File: src/rtl/aud_btm_rx_pkg.sv
// Shared definitions for the AUD branch-trace receiver: FSM encodings,
// frame-length limit, status-register bit indices and address helpers.
package aud_btm_rx_pkg;

    typedef enum logic [1:0] {
        AUD_BTM_IDLE    = 2'd0,
        AUD_BTM_COLLECT = 2'd1,
        AUD_BTM_DRAIN   = 2'd2
    } aud_btm_state_e;

    localparam int AUD_BTM_MAX_NIB   = 8;
    localparam int AUD_SR_BTM_ERRLEN = 0;
    localparam int AUD_SR_BTM_OVR    = 1;

    function automatic logic len_ok(input logic [3:0] cnt);
        return (cnt == 4'd1) || (cnt == 4'd2) || (cnt == 4'd4) || (cnt == 4'd8);
    endfunction

    // Compressed frames replace only the low nibbles of the previous address.
    function automatic logic [31:0] compose(input logic [31:0] last,
                                            input logic [31:0] nibs,
                                            input logic [3:0]  cnt);
        case (cnt)
            4'd1:    return {last[31:4],  nibs[3:0]};
            4'd2:    return {last[31:8],  nibs[7:0]};
            4'd4:    return {last[31:16], nibs[15:0]};
            default: return nibs;
        endcase
    endfunction

endpackage

File: src/rtl/aud_btm_rx_sync_edge.sv
// Two-flop synchronizer for the AUD pin bundle plus a registered rising-edge
// detector on AUD_CK; nsync/data are registered alongside the tick.
module aud_btm_rx_sync_edge (
    input  logic       clk_sys_i,
    input  logic       rst_n_i,
    input  logic       aud_ck_i,
    input  logic       aud_nsync_i,
    input  logic [3:0] aud_data_i,
    output logic       tick_o,
    output logic       nsync_o,
    output logic [3:0] data_o
);

    logic [5:0] pins_p0, pins_p1;
    logic       ck_prev_p2;

    always_ff @(posedge clk_sys_i or negedge rst_n_i) begin
        if (!rst_n_i) begin
            pins_p0    <= '0;
            pins_p1    <= '0;
            ck_prev_p2 <= 1'b0;
            tick_o     <= 1'b0;
            nsync_o    <= 1'b1;
            data_o     <= '0;
        end else begin
            pins_p0    <= {aud_ck_i, aud_nsync_i, aud_data_i};
            // synchronized stage -> edge-detect stage
            pins_p1    <= pins_p0;
            ck_prev_p2 <= pins_p1[5];
            tick_o     <= pins_p1[5] & ~ck_prev_p2;
            nsync_o    <= pins_p1[4];
            data_o     <= pins_p1[3:0];
        end
    end

endmodule

File: src/rtl/aud_btm_rx.sv
// AUD branch-trace receiver: reassembles 1/2/4/8-nibble compressed branch
// addresses into 32-bit words on a valid/ready stream. AUD_BTM_TSTAMP_EN adds frame timestamps.
module aud_btm_rx
    import aud_btm_rx_pkg::*;
(
    input  logic        clk_sys_i,
    input  logic        rst_n_i,
    input  logic        en_i,
    input  logic        clr_i,
    input  logic        aud_ck_i,
    input  logic        aud_nsync_i,
    input  logic [3:0]  aud_data_i,
    output logic [31:0] addr_o,
    output logic [3:0]  nib_o,
    output logic [15:0] tstamp_o,
    output logic        valid_o,
    input  logic        ready_i,
    output logic        idle_o,
    output logic        err_len_o,
    output logic        overrun_o
);

    logic           tick, nsync;
    logic [3:0]     data;
    aud_btm_state_e state;
    logic [3:0]     cnt;
    logic [31:0]    nib_buf, last_addr, frame_addr;
    logic           accept, load_word;

    aud_btm_rx_sync_edge u_sync (
        .clk_sys_i  (clk_sys_i),
        .rst_n_i    (rst_n_i),
        .aud_ck_i   (aud_ck_i),
        .aud_nsync_i(aud_nsync_i),
        .aud_data_i (aud_data_i),
        .tick_o     (tick),
        .nsync_o    (nsync),
        .data_o     (data)
    );

    assign frame_addr = compose(last_addr, nib_buf, cnt);
    assign accept     = !valid_o || ready_i;
    assign load_word  = en_i && tick && (state == AUD_BTM_COLLECT) && nsync
                        && len_ok(cnt) && accept;
    assign idle_o     = (state == AUD_BTM_IDLE) && !valid_o;

    always_ff @(posedge clk_sys_i or negedge rst_n_i) begin
        if (!rst_n_i) begin
            state     <= AUD_BTM_IDLE;
            cnt       <= '0;
            nib_buf   <= '0;
            last_addr <= '0;
            addr_o    <= '0;
            nib_o     <= '0;
            valid_o   <= 1'b0;
            err_len_o <= 1'b0;
            overrun_o <= 1'b0;
        end else begin
            if (valid_o && ready_i)
                valid_o <= 1'b0;
            // clear first so a same-cycle flag set below takes priority
            if (clr_i) begin
                err_len_o <= 1'b0;
                overrun_o <= 1'b0;
                last_addr <= '0;
            end
            if (!en_i) begin
                state <= AUD_BTM_IDLE;
                cnt   <= '0;
            end else if (tick) begin
                case (state)
                    AUD_BTM_IDLE: begin
                        if (!nsync) begin
                            nib_buf[3:0] <= data;
                            cnt          <= 4'd1;
                            state        <= AUD_BTM_COLLECT;
                        end
                    end
                    AUD_BTM_COLLECT: begin
                        if (!nsync) begin
                            if (cnt < 4'(AUD_BTM_MAX_NIB)) begin
                                nib_buf[{cnt[2:0], 2'b00} +: 4] <= data;
                                cnt <= cnt + 4'd1;
                            end else begin
                                err_len_o <= 1'b1;
                                state     <= AUD_BTM_DRAIN;
                            end
                        end else begin
                            state <= AUD_BTM_IDLE;
                            cnt   <= '0;
                            if (len_ok(cnt)) begin
                                // track the address even when the word is dropped
                                last_addr <= frame_addr;
                                if (accept) begin
                                    addr_o  <= frame_addr;
                                    nib_o   <= cnt;
                                    valid_o <= 1'b1;
                                end else begin
                                    overrun_o <= 1'b1;
                                end
                            end else begin
                                err_len_o <= 1'b1;
                            end
                        end
                    end
                    AUD_BTM_DRAIN: begin
                        if (nsync) begin
                            state <= AUD_BTM_IDLE;
                            cnt   <= '0;
                        end
                    end
                    default: state <= AUD_BTM_IDLE;
                endcase
            end
        end
    end

`ifdef AUD_BTM_TSTAMP_EN
    logic [15:0] cyc_cnt, frame_ts, tstamp_q;
    logic        frame_start;

    assign frame_start = en_i && tick && (state == AUD_BTM_IDLE) && !nsync;

    always_ff @(posedge clk_sys_i or negedge rst_n_i) begin
        if (!rst_n_i) begin
            cyc_cnt  <= '0;
            frame_ts <= '0;
            tstamp_q <= '0;
        end else begin
            cyc_cnt <= cyc_cnt + 16'd1;
            if (frame_start)
                frame_ts <= cyc_cnt;
            if (load_word)
                tstamp_q <= frame_ts;
        end
    end

    assign tstamp_o = tstamp_q;
`else
    logic unused_load;
    assign unused_load = load_word;
    assign tstamp_o    = '0;
`endif

endmodule

File: config.mk
export PLATFORM = ihp-sg13g2
export DESIGN_NAME = aud_btm_rx
export DESIGN_NICKNAME = d
export VERILOG_FILES = /design/src/rtl/aud_btm_rx_pkg.sv /design/src/rtl/aud_btm_rx_sync_edge.sv /design/src/rtl/aud_btm_rx.sv
export SDC_FILE = /design/constraint.sdc
export NUM_CORES = 1
export LEC_CHECK = 0
export BUFFER_PORTS_ARGS = -buffer_cell sg13g2_buf_2
export CORE_ASPECT_RATIO = 1.4
export CORE_UTILIZATION = 35
export DETAILED_ROUTE_END_ITERATION = 8
export SYNTH_ARGS = -nofsm -noshare
export SYNTH_HDL_FRONTEND = slang
export SYNTH_SLANG_ARGS = --single-unit
File: constraint.sdc
create_clock -name clk_sys_i -period 1.4 [get_ports clk_sys_i]
set_clock_uncertainty 0.15 [all_clocks]
set_input_delay 0.28 -clock clk_sys_i [delete_from_list [all_inputs] [get_ports clk_sys_i]]
set_output_delay 0.28 -clock clk_sys_i [all_outputs]
set_load 0.02 [all_outputs]
==> impl_metrics.tcl <==
set metrics [dict create \
    place_congestion 0.513 \
    dpl-instance-area_um2 11400 \
    overflow 0 \
    core_area_um2 30000 \
    min_delay_path_depth 3 \
    relSlewSlack_pct 90.5 \
    fin_area_um2 13100 \
    ys_ff_latch 124 \
    startpoint "cnt[1]$_DFFE_PN0P_" \
    htreeDepth 5 \
    path_max_fanout 8 \
    drc 0 \
    drv_cap 0 \
    area_growth_pct 23.0 \
    crit_path_end_kind "flip-flop" \
    leakagePower_uw 1.16 \
    r2r_cells 6 \
    antenna_found_initial 0 \
    violations "max-fanout violations" \
    netlist.area_leader.share_pct 57.0 \
    fin_setup_tns_ns 0 \
    status "finished, violations left" \
    yosysWarnings 1 \
    track_usage_pct 6.11 \
    numCtsBuffers 49 \
    grt_pass1_wl_um 30600 \
    final-setup-viol-count 0 \
    antenna_cells 0 \
    synthSimpleGateAreaFrac_pct 13.1 \
    dieArea_um2 44100 \
    synth_top_cell_by_area "dfrbpq_1" \
    synth_area_per_cell_um2 21.2 \
    dieWidth_um 182 \
    drt-initial-drc-count 268 \
    cts_root_buf "buf_8" \
    synth-compound-area-share_pct 5.00 \
    clockBufferDepth 3 \
    synthMuxAreaShare_pct 16.7 \
    io_pins 67 \
    rsz0062_at_grt "true" \
    r2r_start "cnt[1]$_DFFE_PN0P_" \
    tap_cells 0 \
    synth_area_um2 10700 \
    path_clk_slew_ns 0.02 \
    layout-drive-gt1-share_pct 24.2 \
    detail_route.wl_per_cell_um 29.7 \
    hold_viol_final 0 \
    mostFrequentLayoutCells "dfrbpq_1, mux2_1, buf_2" \
    nets 663 \
    synth_area_leaders "dfrbpq_1, mux2_1, nand3_1, o21ai_1, nand4_1" \
    avgViaCountPerCell 6.43 \
    hold_ws_ns 0.0362 \
    num_rows 54 \
    synthXorXnorAreaFrac_pct 0.409 \
    max_freq_mhz 733 \
    period_share_pct 97.4 \
    wl_metal4_um 754 \
    synthDistinctLibCells 32 \
    cp-start-kind "flip-flop" \
    die_h_um 241 \
    initial_utilization_pct 35.5 \
    slew_viol_final 0 \
    clk_latency_ns 0.36 \
    grt_max_degree 17 \
    ir_worst_vdd_v 0.00666 \
    utilization_pct 43.7 \
    syn_inst 503 \
    drv_fanout 1 \
    worst_pin_slew_ns 0.239 \
    metal2Wirelength_um 11200 \
    synth_comb_area_leader "multiplexers" \
    hp-class "primary input to flip-flop" \
    wl_metal3_um 7450 \
    hpwlAfterDp_um 14600 \
    yosysSeqAreaShare_pct 57.0 \
    route.antenna.remaining_nets 0 \
    final_common_cell "dfrbpq_1" \
    drt_pass1_iterations 5 \
    crit_arrival_ns 1.46 \
    required_ns 1.49 \
    hp-start "ready_i" \
    wirelength_um 19400 \
    num_vias 4204 \
    cts_sinks 124 \
    fin_crit_ns 1.36 \
    cts_tree "built" \
    grt_pass1_vias 4424 \
    io_buffers 50 \
    critPathKind "flip-flop to flip-flop" \
    powerDensity_nw_per_um2 751 \
]
## worst max-delay path, cell delays in order (launching register included)
cell      delay [ns]
dfrbpq_2        0.24
xor2_1          0.18
a22oi_1         0.12
nand3b_1        0.18
buf_4           0.13
buf_2           0.11
mux2_1          0.15
## cells by family after synthesis
family | Yosys count
simple gates | 143
flops | 124
mux | 98
buf+inv | 79
compound gates | 55
xor+xnor | 3
other cells | 1
## metrics by stage
step | worst slack [ns] | std cells | power (µW)
after global routing | -0.0232 | 654 | 10100
after global placement | -0.0531 | 589 | 5150
after detailed placement | -0.123 | 589 | 5160
after floorplan | 0.0232 | 518 | 5060
after CTS | 0.00980 | 650 | 9900
final | 0.0365 | 654 | 9850
## final cells by class
cell class / count / area, µm²
fillers: 1709 / 16900
clock buffers: 49 / 1500
repair buffers: 147 / 1540
inverters: 15 / 83.5
flip-flops and latches: 124 / 6080
tie cells: 16 / 116
multi-input cells: 299 / 3760
clock inverters: 4 / 21.8
## Yosys cell counts
cell type	instances
dfrbpq_1	124
mux2_1	98
nand3_1	52
o21ai_1	41
buf_1	40
nand4_1	28
inv_1	15
nand2_1	11
buf_2	9
nor2_1	9
buf_8	7
nor2_2	7
nor2b_1	7
and2_1	6
or4_1	6
a21oi_1	5
buf_4	5
nand2b_1	5
a221oi_1	3
a22oi_1	3
buf_16	3
xor2_1	3
a21o_1	2
nand3b_1	2
nor3_1	2
nor3_2	2
or2_1	2
or3_1	2
a21oi_2	1
and3_1	1
nor4_1	1
tielo	1
## worst paths after layout
kind	end	slack [ns]
worst max register to register	addr_o[3]$_DFFE_PN0P_	0.04
worst min-delay path	overrun_o$_DFF_PN0_	0.04
min in group asynchronous	last_addr[13]$_DFF_PN0_	0.06
worst min register to register	u_sync.pins_p1[3]$_DFF_PN0_	0.04
worst max-delay path	addr_o[3]$_DFFE_PN0P_	0.04
max in group asynchronous	last_addr[17]$_DFF_PN0_	0.65
## power breakdown
group / switching (µW) / internal [µW]
registers: 30.6 / 4850
clock network: 1320 / 3390
logic: 151 / 108
## state kept, by name, indices dropped and copies added, names as in the netlist
name	flops
cnt	4
overrun_o	1
u_sync.data_o	4
nib_buf	32
u_sync.tick_o	1
u_sync.pins_p0	6
valid_o	1
last_addr	28
err_len_o	1
state	2
u_sync.ck_prev_p2	1
u_sync.nsync_o	1
u_sync.pins_p1	6
nib_o	4
addr_o	32
## routing by layer
metal,global-route usage (%),vias up,part of all wire [%]
Metal3,8.30,132,38
Metal5,0,-,0
Metal2,17.0,1912,58
Metal1,-,2160,-
Metal4,0.153,0,3.9
## timing repair
| item | 4_1_cts | 5_1_grt |
|---|---|---|
| endpoints found under the hold margin | 6 | 0 |
| endpoints found under the setup margin | 5 | 57 |
| setup buffers | 2 | 4 |
| hold buffers | 6 | 0 |
| pin swaps | 1 | 9 |
| resized for setup | 3 | 15 |
Power figures use the tool's default switching activity.
